## config.mk

```make
export PLATFORM = asap7
export DESIGN_NAME = brightness_control_decode_flat
export DESIGN_NICKNAME = d
export VERILOG_FILES = /design/src/rtl/brightness_control_decode_if.sv /design/src/rtl/brightness_control_decode.sv /design/src/flat_wrapper.sv
export SDC_FILE = /design/constraint.sdc
export NUM_CORES = 1
export LEC_CHECK = 0
export ABC_AREA = 1
export BUFFER_PORTS_ARGS = -buffer_cell BUFx2_ASAP7_75t_R
export CELL_PAD_IN_SITES_DETAIL_PLACEMENT = 0
export CELL_PAD_IN_SITES_GLOBAL_PLACEMENT = 1
export CORE_MARGIN = 1
export CORE_UTILIZATION = 38
export CORNER = TC
export CTS_BUF_LIST = BUFx8_ASAP7_75t_R
export DETAILED_ROUTE_END_ITERATION = 7
export GPL_TIMING_DRIVEN = 0
export PLACE_DENSITY = 0.81
export RECOVER_POWER = 25
export SLEW_MARGIN = 20
export SYNTH_ARGS = -nofsm -noshare
export SYNTH_HDL_FRONTEND = slang
export SYNTH_SLANG_ARGS = --single-unit
export TNS_END_PERCENT = 50
```

## constraint.sdc

```tcl
# times in ps, capacitances in fF
create_clock -name clk -period 390 [get_ports clk]
set_input_delay 78 -clock clk [delete_from_list [all_inputs] [get_ports clk]]
set_output_delay 78 -clock clk [all_outputs]
set_load 0.5 [all_outputs]
```

## src/rtl/brightness_control_decode_if.sv

```systemverilog
// ---------------------------------------------------------------------------
// brightness_control_decode_if
//   Avalon-ST bundle around brightness_control_decode: the input stream
//   (din_*) and the output stream (dout_*).
//   slave  : decoder view (sinks din, sources dout).
//   master : environment view (sources din, sinks dout).
// Parameters:
//   DATA_WIDTH : stream data width (DATA_BITS*DATA_PLANES of the decoder).
// ---------------------------------------------------------------------------
interface brightness_control_decode_if #(
    parameter int DATA_WIDTH = 8
) ();
    logic [DATA_WIDTH-1:0] din_data;
    logic                  din_valid;
    logic                  din_startofpacket;
    logic                  din_endofpacket;
    logic                  din_ready;

    logic [DATA_WIDTH-1:0] dout_data;
    logic                  dout_valid;
    logic                  dout_startofpacket;
    logic                  dout_endofpacket;
    logic                  dout_ready;

    modport slave (
        input  din_data, din_valid, din_startofpacket, din_endofpacket,
        output din_ready,
        output dout_data, dout_valid, dout_startofpacket, dout_endofpacket,
        input  dout_ready
    );

    modport master (
        output din_data, din_valid, din_startofpacket, din_endofpacket,
        input  din_ready,
        input  dout_data, dout_valid, dout_startofpacket, dout_endofpacket,
        output dout_ready
    );
endinterface

```

## src/rtl/brightness_control_decode.sv

```systemverilog
// ---------------------------------------------------------------------------
// brightness_control_decode
//   Avalon-ST video decoder feeding brightness_control_encode. Control packets
//   (type 0xF) are stripped and their width/height/interlaced nibbles latched,
//   other non-video packets are discarded, and video packets (type 0x0) are
//   forwarded without their header beat; the first forwarded pixel carries
//   dout_startofpacket.
//
// Ports:
//   clk, rst          : single clock, synchronous active-high reset
//   bus (slave)       : din_* input stream / dout_* output stream
//   video_width       : last committed width  (16 bit)
//   video_height      : last committed height (16 bit)
//   video_interlaced  : last committed interlace nibble
//   ctrl_update       : one-cycle pulse when control fields are committed
//   ctrl_error        : one-cycle pulse after a short control packet
//
// Build option:
//   BRIGHTNESS_CONTROL_DECODE_CHECK_EN
//     defined   : control nibbles collect in a shadow copy and commit only at
//                 EOP once all 9 nibbles arrived; a short packet leaves the
//                 fields unchanged and pulses ctrl_error.
//     undefined : each nibble writes the live fields directly, ctrl_update
//                 pulses at every control EOP and ctrl_error is tied to 0.
// ---------------------------------------------------------------------------
module brightness_control_decode #(
    parameter int DATA_WIDTH  = 8,
    parameter int DATA_BITS   = 8,
    parameter int DATA_PLANES = 1
) (
    input  logic                        clk,
    input  logic                        rst,
    brightness_control_decode_if.slave  bus,
    output logic [15:0]                 video_width,
    output logic [15:0]                 video_height,
    output logic [3:0]                  video_interlaced,
    output logic                        ctrl_update,
    output logic                        ctrl_error
);
    localparam int NIBBLES = 9;

    typedef enum logic [3:0] {
        ST_IDLE  = 4'b0001,
        ST_CTRL  = 4'b0010,
        ST_VIDEO = 4'b0100,
        ST_SKIP  = 4'b1000
    } state_e;

    state_e                state_q, state_d;
    logic                  first_pix_q, first_pix_d;
    logic [3:0]            nib_cnt_q, nib_cnt_d;
    // Packed {width, height, interlaced}; nibble n lives at bits [35-4n -: 4].
    logic [35:0]           fields_q, fields_d;
    logic                  ctrl_update_q, ctrl_update_d;
`ifdef BRIGHTNESS_CONTROL_DECODE_CHECK_EN
    logic [35:0]           shadow_q, shadow_d;
    logic                  ctrl_error_q, ctrl_error_d;
`endif

    logic [DATA_WIDTH-1:0] dout_data_q, dout_data_d;
    logic                  dout_valid_q, dout_valid_d;
    logic                  dout_sop_q, dout_sop_d;
    logic                  dout_eop_q, dout_eop_d;

    logic                  din_ready;
    logic                  din_xfer;
    logic [3:0]            hdr_type;

    assign din_ready = !rst && (!dout_valid_q || bus.dout_ready);
    assign din_xfer  = bus.din_valid && din_ready;
    assign hdr_type  = bus.din_data[3:0];

    // Drop this beat's DATA_PLANES nibbles into the field vector, starting at
    // nibble index cnt; anything past the 9th nibble is ignored.
    function automatic logic [35:0] put_nibbles(input logic [35:0]           fld,
                                                input logic [3:0]            cnt,
                                                input logic [DATA_WIDTH-1:0] data);
        logic [35:0] r;
        int          idx;
        r = fld;
        for (int k = 0; k < DATA_PLANES; k++) begin
            idx = int'(cnt) + k;
            if (idx < NIBBLES) begin
                r[35 - 4*idx -: 4] = data[k*DATA_BITS +: 4];
            end
        end
        return r;
    endfunction

    // Nibble counter saturates at 9 so long packets cannot wrap it.
    function automatic logic [3:0] cnt_advance(input logic [3:0] cnt);
        int n;
        n = int'(cnt) + DATA_PLANES;
        if (n > NIBBLES) begin
            n = NIBBLES;
        end
        return 4'(n);
    endfunction

    always_comb begin
        state_d       = state_q;
        first_pix_d   = first_pix_q;
        nib_cnt_d     = nib_cnt_q;
        fields_d      = fields_q;
        ctrl_update_d = 1'b0;
`ifdef BRIGHTNESS_CONTROL_DECODE_CHECK_EN
        shadow_d      = shadow_q;
        ctrl_error_d  = 1'b0;
`endif
        dout_data_d   = dout_data_q;
        dout_sop_d    = dout_sop_q;
        dout_eop_d    = dout_eop_q;
        dout_valid_d  = dout_valid_q && !bus.dout_ready;

        if (din_xfer) begin
            if (bus.din_startofpacket) begin
                // Any SOP is a fresh header, whatever state we were in; an
                // open output packet is simply abandoned.
                case (hdr_type)
                    4'h0: begin
                        state_d     = ST_VIDEO;
                        first_pix_d = 1'b1;
                    end
                    4'hF: begin
                        state_d   = ST_CTRL;
                        nib_cnt_d = '0;
                    end
                    default: state_d = ST_SKIP;
                endcase
                // A header-only packet carries nothing to parse or forward.
                if (bus.din_endofpacket) begin
                    state_d = ST_IDLE;
                end
            end else begin
                case (state_q)
                    ST_CTRL: begin
                        nib_cnt_d = cnt_advance(nib_cnt_q);
`ifdef BRIGHTNESS_CONTROL_DECODE_CHECK_EN
                        shadow_d = put_nibbles(shadow_q, nib_cnt_q, bus.din_data);
                        if (bus.din_endofpacket) begin
                            if (nib_cnt_d == 4'(NIBBLES)) begin
                                fields_d      = shadow_d;
                                ctrl_update_d = 1'b1;
                            end else begin
                                ctrl_error_d  = 1'b1;
                            end
                        end
`else
                        fields_d = put_nibbles(fields_q, nib_cnt_q, bus.din_data);
                        if (bus.din_endofpacket) begin
                            ctrl_update_d = 1'b1;
                        end
`endif
                        if (bus.din_endofpacket) begin
                            state_d = ST_IDLE;
                        end
                    end
                    ST_VIDEO: begin
                        dout_valid_d = 1'b1;
                        dout_data_d  = bus.din_data;
                        dout_sop_d   = first_pix_q;
                        dout_eop_d   = bus.din_endofpacket;
                        first_pix_d  = 1'b0;
                        if (bus.din_endofpacket) begin
                            state_d = ST_IDLE;
                        end
                    end
                    ST_SKIP: begin
                        if (bus.din_endofpacket) begin
                            state_d = ST_IDLE;
                        end
                    end
                    default: begin
                        // IDLE: stray non-SOP beats are swallowed.
                    end
                endcase
            end
        end
    end

    // ---- register stage: control state and the single output beat ----
    always_ff @(posedge clk) begin
        if (rst) begin
            state_q       <= ST_IDLE;
            first_pix_q   <= 1'b0;
            nib_cnt_q     <= '0;
            fields_q      <= '0;
            ctrl_update_q <= 1'b0;
`ifdef BRIGHTNESS_CONTROL_DECODE_CHECK_EN
            shadow_q      <= '0;
            ctrl_error_q  <= 1'b0;
`endif
            dout_data_q   <= '0;
            dout_valid_q  <= 1'b0;
            dout_sop_q    <= 1'b0;
            dout_eop_q    <= 1'b0;
        end else begin
            state_q       <= state_d;
            first_pix_q   <= first_pix_d;
            nib_cnt_q     <= nib_cnt_d;
            fields_q      <= fields_d;
            ctrl_update_q <= ctrl_update_d;
`ifdef BRIGHTNESS_CONTROL_DECODE_CHECK_EN
            shadow_q      <= shadow_d;
            ctrl_error_q  <= ctrl_error_d;
`endif
            dout_data_q   <= dout_data_d;
            dout_valid_q  <= dout_valid_d;
            dout_sop_q    <= dout_sop_d;
            dout_eop_q    <= dout_eop_d;
        end
    end

    assign bus.din_ready          = din_ready;
    assign bus.dout_data          = dout_data_q;
    assign bus.dout_valid         = dout_valid_q;
    assign bus.dout_startofpacket = dout_sop_q;
    assign bus.dout_endofpacket   = dout_eop_q;

    assign video_width      = fields_q[35:20];
    assign video_height     = fields_q[19:4];
    assign video_interlaced = fields_q[3:0];
    assign ctrl_update      = ctrl_update_q;
`ifdef BRIGHTNESS_CONTROL_DECODE_CHECK_EN
    assign ctrl_error       = ctrl_error_q;
`else
    assign ctrl_error       = 1'b0;
`endif
endmodule

```

## src/flat_wrapper.sv

```systemverilog
// flat-port wrapper written by rule: the top's interface ports become plain ports
module brightness_control_decode_flat 
#(
    parameter int DATA_WIDTH  = 8,
    parameter int DATA_BITS   = 8,
    parameter int DATA_PLANES = 1
)
  (clk, rst, video_width, video_height, video_interlaced, ctrl_update, ctrl_error, bus_din_data, bus_din_valid, bus_din_startofpacket, bus_din_endofpacket, bus_din_ready, bus_dout_data, bus_dout_valid, bus_dout_startofpacket, bus_dout_endofpacket, bus_dout_ready);
  brightness_control_decode_if #(.DATA_WIDTH(DATA_WIDTH)) bus_i ();
  input  logic clk;
  input  logic rst;
  output logic [15:0] video_width;
  output logic [15:0] video_height;
  output logic [3:0] video_interlaced;
  output logic ctrl_update;
  output logic ctrl_error;
  input wire logic [$bits(bus_i.din_data)-1:0] bus_din_data;
  input wire logic [$bits(bus_i.din_valid)-1:0] bus_din_valid;
  input wire logic [$bits(bus_i.din_startofpacket)-1:0] bus_din_startofpacket;
  input wire logic [$bits(bus_i.din_endofpacket)-1:0] bus_din_endofpacket;
  output wire logic [$bits(bus_i.din_ready)-1:0] bus_din_ready;
  output wire logic [$bits(bus_i.dout_data)-1:0] bus_dout_data;
  output wire logic [$bits(bus_i.dout_valid)-1:0] bus_dout_valid;
  output wire logic [$bits(bus_i.dout_startofpacket)-1:0] bus_dout_startofpacket;
  output wire logic [$bits(bus_i.dout_endofpacket)-1:0] bus_dout_endofpacket;
  input wire logic [$bits(bus_i.dout_ready)-1:0] bus_dout_ready;
  assign bus_i.din_data = bus_din_data;
  assign bus_i.din_valid = bus_din_valid;
  assign bus_i.din_startofpacket = bus_din_startofpacket;
  assign bus_i.din_endofpacket = bus_din_endofpacket;
  assign bus_din_ready = bus_i.din_ready;
  assign bus_dout_data = bus_i.dout_data;
  assign bus_dout_valid = bus_i.dout_valid;
  assign bus_dout_startofpacket = bus_i.dout_startofpacket;
  assign bus_dout_endofpacket = bus_i.dout_endofpacket;
  assign bus_i.dout_ready = bus_dout_ready;
  brightness_control_decode #(.DATA_WIDTH(DATA_WIDTH), .DATA_BITS(DATA_BITS), .DATA_PLANES(DATA_PLANES)) u_core (.clk(clk), .rst(rst), .bus(bus_i), .video_width(video_width), .video_height(video_height), .video_interlaced(video_interlaced), .ctrl_update(ctrl_update), .ctrl_error(ctrl_error));
endmodule
```

==> impl_results.md, run 1 <==
* GR Util M4 at under 10%
* Commonest cells post-synth: INVx1 (66), DFFHQNx1 (57), AOI21x1 (46)
* GR Layer Usage M2 at approximately 14%
* Clk slew on worst S/H paths at approximately 15 ps
* Flop pwr share at approximately half
* RSZ-0062 raised after global routing: no
* Synth Flop Type: DFFHQNx1
* Die width at about 13 um
* Fmax at approximately 3.4 GHz
* Synth Cell Area at approximately 49 sq um
* CP cell instances: INVx4 -> AOI21x1 -> NAND2x1 -> NOR2x2 -> NAND3x2 -> BUFx6f -> OAI21x1 -> AOI21x1
* Post-CTS Setup Inserts at 0
* Critical-path top delay cell: DFFHQNx1
* Post-synth net total at 401
* Root Buffer: BUFx8
* Setup TNS at 0 ps
* R2R cell count at 8
* Clock power frac at a little under half
* 1st-pass router iterations at 3
* Ys async rst share at 0%
* Total track usage at 6.45%
* CTS tree: built
* Post-Syn Area per Cell at approximately 0.13 sq um
* Syn-to-layout area delta at 17.8%
* Comb power frac at 6.4%
* Top cells by area, synth: DFFHQNx1 (34%), AOI21x1 (11%), OAI21x1 (7.6%)
* Post-synth top area cell: DFFHQNx1
* Vias post-DR at about 3,200
* Core ar. at around 120 sq um
* Flops & latches, synth at 57
* Final Hold Viols at 0
* Total CTS buffers at 9
* Setup Viol. Count Final at 0
* # diodes at 0
* Worst Skew at between 3 and 4 ps
* Starting Density at between 30% and 40%
* Layout cell share with drive strength beyond 1 at between 20 and 30%
* WL per Instance at 1.62 um
* Hold Path Depth at 2
* M3 GRT Util at between 10% and 20%
* WL final at a little under 900 um
* Final core utilization at about 46%
* Sw Share at 22.7%
* Synth Instances at between 300 and 400
* WP data required at roughly 430 ps
* I/O Pins at between 60 and 70
* Critical Path End Type: register
* Routed Antenna Nets at 0
* Netlist cell types at 30
* First-pass GRT wire length at 1.46 mm
* CP max stage delay at approximately 66 ps
* DR iter-0 viols at 27
* Post-cts sizing count at 0
* Synth Warn # at 1
* Row Count at between 40 and 50
* Pin count of the biggest net entering global routing at 11
* Fin. max-slew vios at 0
* Hold crit path type: input port to register
* Maximum Capacitance Violations at 0
* Max Root-Sink Buffers at 2
* Worst skew pair latency at 53 ps
* Startpoint Class: register
* Hold_ws at 49.1 ps
* CP most frequent cell: AOI21x1
* Routability cong. at roughly 0.55
* WS Path Type: register to register
* Slew HR at a little over 70%
* Crit-path max FO at 10
* Psw at just over 0.00008 W
* Vias in the first global route at between 3,000 and 4,000
* DRC Markers at 0
* CTS H-Tree Depth at 3
* Via density at between 5 and 6
* Port bufs at 57
* Top-count cell post-synth: INVx1
* Yosys top cell area share at between 30% and 40%
* Worst Tran Pin Value at around 90 ps
* Tmin final at around 290 ps
* Crit path arrival time at between 300 and 400 ps
* HPWL after DPL at 697 um
* Vert. Die Dim at ~13 um
* Max VDD drop at 3400 uV
* Post-cts hold buffer count at 0
* Pwr Density at ~6300 mW/mm^2
* Final #Nets at 469
* P_int at 0.000280 W
* Seq/Total Area, Yosys at 34.1%
* Clock sinks at 57
* Gr busiest metal: M2
* Leakage Power at ~53 nW
* Die ar. at about 180 sq um
* Remaining Overflow, GRT at 0
* Status: finished clean
* Fin crit share at between 70% and 80%
[metrics by stage]
step | total power, W | cells | cell area, sq um | setup slack (ps)
2_1_floorplan | 0.000199 | 387 | 48.8 | 113
3_3_place_gp | 0.000204 | 526 | 55.3 | 94.4
3_5_place_dp | 0.000204 | 526 | 55.3 | 92.4
4_1_cts | 0.000365 | 542 | 57.5 | 109
5_1_grt | 0.000372 | 542 | 57.5 | 87.0
6_report | 0.000362 | 542 | 57.5 | 100
[flip-flops by register name, summed over array words and instances (netlist names)]
| signal | count |
|---|---|
| u_core.bus.dout_endofpacket | 1 |
| u_core.fields_q | 36 |
| u_core.bus.dout_data | 8 |
| u_core.first_pix_q | 1 |
| u_core.nib_cnt_q | 4 |
| u_core.ctrl_update | 1 |
| u_core.bus.dout_valid | 1 |
| u_core.bus.dout_startofpacket | 1 |
| u_core.state_q | 4 |
[logic make-up after synthesis]
kind of cell | Yosys count | synth area share, %
AO/OA/AOI/OAI | 109 | 24.8
AND/OR/NAND/NOR | 121 | 29.3
other | 1 | 0.0896
XOR/XNOR | 1 | 0.329
flip-flops | 57 | 34.1
buffers and inverters | 98 | 11.4
[critical path: cells and delay by family (launching register included)]
kind	cells	cell delay, ps
and+or+nand+nor	3	119
DFF	1	66
buffers and inverters	2	43
AOI/OAI and AO/OA	3	41
[cells in the final DEF, fill, tap and decap left out, drive strengths merged]
cell,Yosys,layout
BUF,22,90
INV,76,81
DFFHQN,57,57
AOI21,46,46
OAI21,32,32
NOR2,32,32
NAND3,28,28
AND3,22,22
AO21,20,20
NAND2,18,18
OA21,9,9
AND2,6,6
OR3,6,6
NOR3,4,4
AND5,2,2
AND4,2,2
AOI211,2,2
XNOR2,1,1
OR2,1,1
TIELO,1,1
[area by class of cell]
cell class | count | area (sq um)
Inverter | 76 | 3.57
Tie cell | 1 | 0.0437
Clock buffer | 11 | 1.92
Multi-Input combinational cell | 231 | 26.5
Buffer | 22 | 2.01
Clock inverter | 5 | 0.262
Fill cell | 644 | 67.5
Tap cell | 82 | 2.39
Timing Repair Buffer | 57 | 4.16
Sequential cell | 57 | 16.6
[worst paths after layout]
kind	startpoint	end	slack [ps]
setup reg to reg	u_core.bus.dout_valid$_SDFF_PP0_	u_core.fields_q[30]$_SDFFE_PP0P_	100
setup / recovery	u_core.bus.dout_valid$_SDFF_PP0_	u_core.fields_q[30]$_SDFFE_PP0P_	100
hold reg to reg	u_core.bus.dout_data[0]$_SDFFE_PP0P_	u_core.bus.dout_data[0]$_SDFFE_PP0P_	53
hold / removal	bus_din_data[7]	u_core.bus.dout_data[7]$_SDFFE_PP0P_	49
[power by group through the flow]
stage                     logic (W)  registers, W  clock network (W)
after floorplan           0.0000188      0.000180                  0
after global placement    0.0000235      0.000180                  0
after detailed placement  0.0000236      0.000180                  0
after CTS                 0.0000236      0.000175           0.000166
after global routing      0.0000246      0.000175           0.000173
final                     0.0000233      0.000175           0.000163
[per-layer routing]
layer,share of wire [%],routed length [um]
M2,40,354
M5,3.4,30
M3,47,416
M7,0,0
M4,8.7,76
M6,0,0
Power figures use the tool's default switching activity.
==> run 2: changes to the inputs <==
Settings changed: ABC_AREA 1 to 0, PLACE_DENSITY 0.81 to 0.84.
Clock period 390 ps to 250 ps, I/O delays scaled along.
==> run 2 against run 1 <==
  * Fmax increased by 12%
  * Cell count decreased by 4.2%
  * Critical path type unchanged
  * First-iteration DRC count increased to 3.6 times the previous value
  * Clock power increased by 71%
  * Cell area decreased by 4.3%
  * Flip-flop and latch count unchanged
  * Combinational power increased by 57%
  * Via count increased by 17%
  * Sequential power increased by 56%
  * Area after synthesis decreased by 8.8%
  * The flow now finishes with violations (negative setup slack)
  * Non-clock buffer count increased by 28
==> impl_results.md, run 2 <==
* Total CTS buffers at 9 (unchanged)
* Pin count of the biggest net entering global routing at 20 (was 11)
* Hold crit path type: input port to register (unchanged)
* Slew HR at 81.0% (was 72.0%)
* Top cells by area, synth: DFFHQNx1 (37%), OA31x2 (6.9%), AND5x1 (6.0%) (was DFFHQNx1 (34%), AOI21x1 (11%), OAI21x1 (7.6%))
* Setup Viol. Count Final at 12 (was 0)
* Seq/Total Area, Yosys at 37.4% (was 34.1%)
* Layout cell share with drive strength beyond 1 at 44.7% (was 28.7%)
* DR iter-0 viols at 97 (was 27)
* Ys async rst share at 0% (unchanged)
* Top-count cell post-synth: INVx1 (unchanged)
* Pwr Density at 10,700 mW/mm^2 (was 6290 mW/mm^2)
* Synth Warn # at 1 (unchanged)
* Clock power frac at 47.4% (was 45.1%)
* Critical Path End Type: register (unchanged)
* Maximum Capacitance Violations at 0 (unchanged)
* M3 WL at 508 um (was 416 um)
* Startpoint Class: register (unchanged)
* Crit-path max FO at 7 (was 10)
* Worst Skew at 2.99 ps (was 3.03 ps)
* Die ar. at 164 sq um (was 178 sq um)
* Remaining Overflow, GRT at 0 (unchanged)
* Vert. Die Dim at 12.8 um (was 13.3 um)
* Register name with the most flops: u_core.fields_q (unchanged)
* Port bufs at 60 (was 57)
* Final #Nets at 450 (was 469)
* Psw at 0.000133 W (was 0.0000820 W)
* Violated checks: negative setup slack
* WS Path Type: register to register (unchanged)
* RSZ-0062 raised after global routing: yes (was no)
* Synth Instances at 352 (was 387)
* RR Startpoint: u_core.bus.dout_valid$_SDFF_PP0_ (unchanged)
* P_int at 0.000454 W (was 0.000280 W)
* Yosys top cell area share at 37.4% (was 34.1%)
* CP cell instances: NOR2x1 -> OR4x1 -> BUFx6f -> BUFx12f -> OR5x1 -> AO21x2 (was INVx4 -> AOI21x1 -> NAND2x1 -> NOR2x2 -> NAND3x2 -> BUFx6f -> OAI21x1 -> AOI21x1)
* First-pass GRT wire length at 1.66 mm (was 1.46 mm)
* Final Hold Viols at 0 (unchanged)
* Vias post-DR at 3,763 (was 3,207)
* Row Count at 39 (was 41)
* Post-synth top area cell: DFFHQNx1 (unchanged)
* 1st-pass router iterations at 4 (was 3)
* Clk slew on worst S/H paths at 14 ps (was 15 ps)
* Max VDD drop at 4730 uV (was 3400 uV)
* Crit path arrival time at 306 ps (was 327 ps)
* Flops & latches, synth at 57 (unchanged)
* Vias in the first global route at 3,429 (was 3,130)
* Tmin final at 259 ps (was 290 ps)
* Worst reg2reg endpoint: u_core.fields_q[19]$_SDFFE_PP0P_ (was u_core.fields_q[30]$_SDFFE_PP0P_)
* Worst skew pair latency at 53 ps (about the same)
* Status: complete, but fails checks (was finished clean)
* Via density at 7.25 (was 5.92)
* R2R cell count at 6 (was 8)
* Commonest cells post-synth: INVx1 (60), DFFHQNx1 (57), BUFx2 (27) (was INVx1 (66), DFFHQNx1 (57), AOI21x1 (46))
* Synth Cell Area at 44.5 sq um (was 48.8 sq um)
* CTS H-Tree Depth at 3 (unchanged)
* DRC Markers at 0 (unchanged)
* Worst reg-to-reg setup slack at -9 ps (was 100 ps)
* Routability cong. at 0.601 (was 0.553)
* Worst Tran Pin Value at 60.8 ps (was 89.5 ps)
* Netlist cell types at 31 (was 30)
* Hold path startpoint: bus_din_endofpacket (was bus_din_data[7])
* Leakage Power at 55.6 nW (was 52.7 nW)
* Fin crit share at 103% (was 74.4%)
* Syn-to-layout area delta at 23.6% (was 17.8%)
* Sw Share at 22.7% (about the same)
* Post-Syn Area per Cell at 0.126 sq um (about the same)
* Die width at 12.8 um (was 13.3 um)
* M2 WL at 400 um (was 354 um)
* WL per Instance at 2.05 um (was 1.62 um)
* Setup TNS at -70.8 ps (was 0 ps)
* Clock sinks at 57 (unchanged)
* Fin. max-slew vios at 0 (unchanged)
* Fmax at 3.86 GHz (was 3.45 GHz)
* Pwr Total at 0.000587 W (was 0.000362 W)
* Critical-path top delay cell: DFFHQNx1 (unchanged)
* Comb power frac at 6.2% (was 6.4%)
* Root Buffer: BUFx8 (unchanged)
* WP data required at 298 ps (was 427 ps)
* # diodes at 0 (unchanged)
* Setup slack after layout at -8.74 ps (was 100 ps)
* Post-synth net total at 366 (was 401)
* Total track usage at 7.84% (was 6.45%)
* Starting Density at 39.3% (was 39.1%)
* WL final at 1.06 mm (was 878 um)
* CP max stage delay at 61 ps (was 66 ps)
* Max Root-Sink Buffers at 2 (unchanged)
* Most frequent cells in the layout: BUFx2 (78), INVx1 (59), DFFHQNx1 (57), AND5x1 (23), OA211x2 (22) (was BUFx2 (71), INVx1 (68), DFFHQNx1 (57), AOI21x1 (46), OAI21x1 (32))
* Routed Antenna Nets at 0 (unchanged)
* Max reg flops at 36 (unchanged)
* Most common cell after layout, fill and taps aside: BUFx2 (unchanged)
* Synth Flop Type: DFFHQNx1 (unchanged)
* M4 WL post-DR at 101 um (was 76 um)
* HPWL after DPL at 769 um (was 697 um)
* CTS tree: built (unchanged)
* I/O Pins at 64 (unchanged)
* Post-cts hold buffer count at 0 (unchanged)
* Flop pwr share at 46.4% (was 48.4%)
* Hold Path Depth at 2 (unchanged)
* End of the worst hold path: u_core.ctrl_update$_SDFF_PP0_ (was u_core.bus.dout_data[7]$_SDFFE_PP0P_)
* Dpl ws at -38.2 ps (was 92.4 ps)
* Core ar. at 113 sq um (was 125 sq um)
-- run 2: cell count changes after synthesis, sizes merged, moves of 18 or more --
cell   delta
OA211    +22
AND5     +21
AOI21    -44
OAI21    -29
NOR2     -18
NAND3    -28
-- run 2: how the worst max path moves through the flow --
stage                                     start                               end
2_1_floorplan    u_core.state_q[3]$_SDFFE_PP0P_  u_core.nib_cnt_q[3]$_SDFFE_PP0P_
3_3_place_gp                                rst                     bus_din_ready
3_5_place_dp                                rst                     bus_din_ready
4_1_cts        u_core.bus.dout_valid$_SDFF_PP0_  u_core.fields_q[17]$_SDFFE_PP0P_
5_1_grt        u_core.bus.dout_valid$_SDFF_PP0_  u_core.fields_q[19]$_SDFFE_PP0P_
6_report       u_core.bus.dout_valid$_SDFF_PP0_  u_core.fields_q[19]$_SDFFE_PP0P_
-- run 2: routing by layer --
layer | share of wire [%] | vias up | track usage, %
M7 | 0 | - | 0
M6 | 0 | 0 | 0
M5 | 5.0 | 0 | 3.36
M4 | 9.5 | 61 | 1.77
M3 | 48 | 274 | 15.2
M2 | 38 | 1991 | 18.0
M1 | - | 1437 | -
-- run 2: metrics by stage --
step	instance area, sq um	std cells	hold slack, ps	utilization, %
finish	55.0	519	23.8	48.6
CTS	54.5	514	24.5	48.1
detailed placement	51.1	490	68.1	45.2
global placement	51.1	490	67.6	45.2
global route	55.0	519	24.2	48.6
floorplan	44.5	352	51.9	-
-- run 2: critical path, delay by kind of cell, from the launching register on --
family,cells,cell delay (ps)
AOI/OAI and AO/OA,1,31
buffers and inverters,2,44
DFF,1,61
and+or+nand+nor,3,117
-- run 2: cell families (layout without fill, tap and decap cells) --
kind of cell	Yosys count	after routing	synth area share, %
and+or+nand+nor	118	118	26.4
buffers and inverters	94	183	12.4
AOI/OAI and AO/OA	80	80	23.1
DFF	57	57	37.4
xor gates and xnor gates	2	2	0.721
other	1	1	0.0983
-- run 2: layout make-up --
class / instances / area, sq um
plain buffers: 33 / 3.00
clock buffers: 12 / 2.10
clock inverters: 4 / 0.306
fillers: 600 / 58.1
inverters: 60 / 2.64
multi-input cells: 200 / 22.4
flip-flops and latches: 57 / 16.6
well taps: 78 / 2.27
tie cells: 1 / 0.0437
repair buffers: 74 / 5.66
-- run 2: what timing repair did --
action | in CTS | in global routing
setup buffers | 9 | 5
gates resized for setup | 9 | 5
endpoints found under the setup margin | 40 | 42
pin swaps | 8 | 8
cloned | 0 | 0
-- run 2: power groups by stage --
stage | sequential [W] | combinational, W | clock, W
floorplan | 0.000281 | 0.0000241 | 0
global placement | 0.000281 | 0.0000330 | 0
detailed placement | 0.000281 | 0.0000332 | 0
CTS | 0.000273 | 0.0000353 | 0.000280
global route | 0.000272 | 0.0000379 | 0.000289
finish | 0.000273 | 0.0000366 | 0.000278
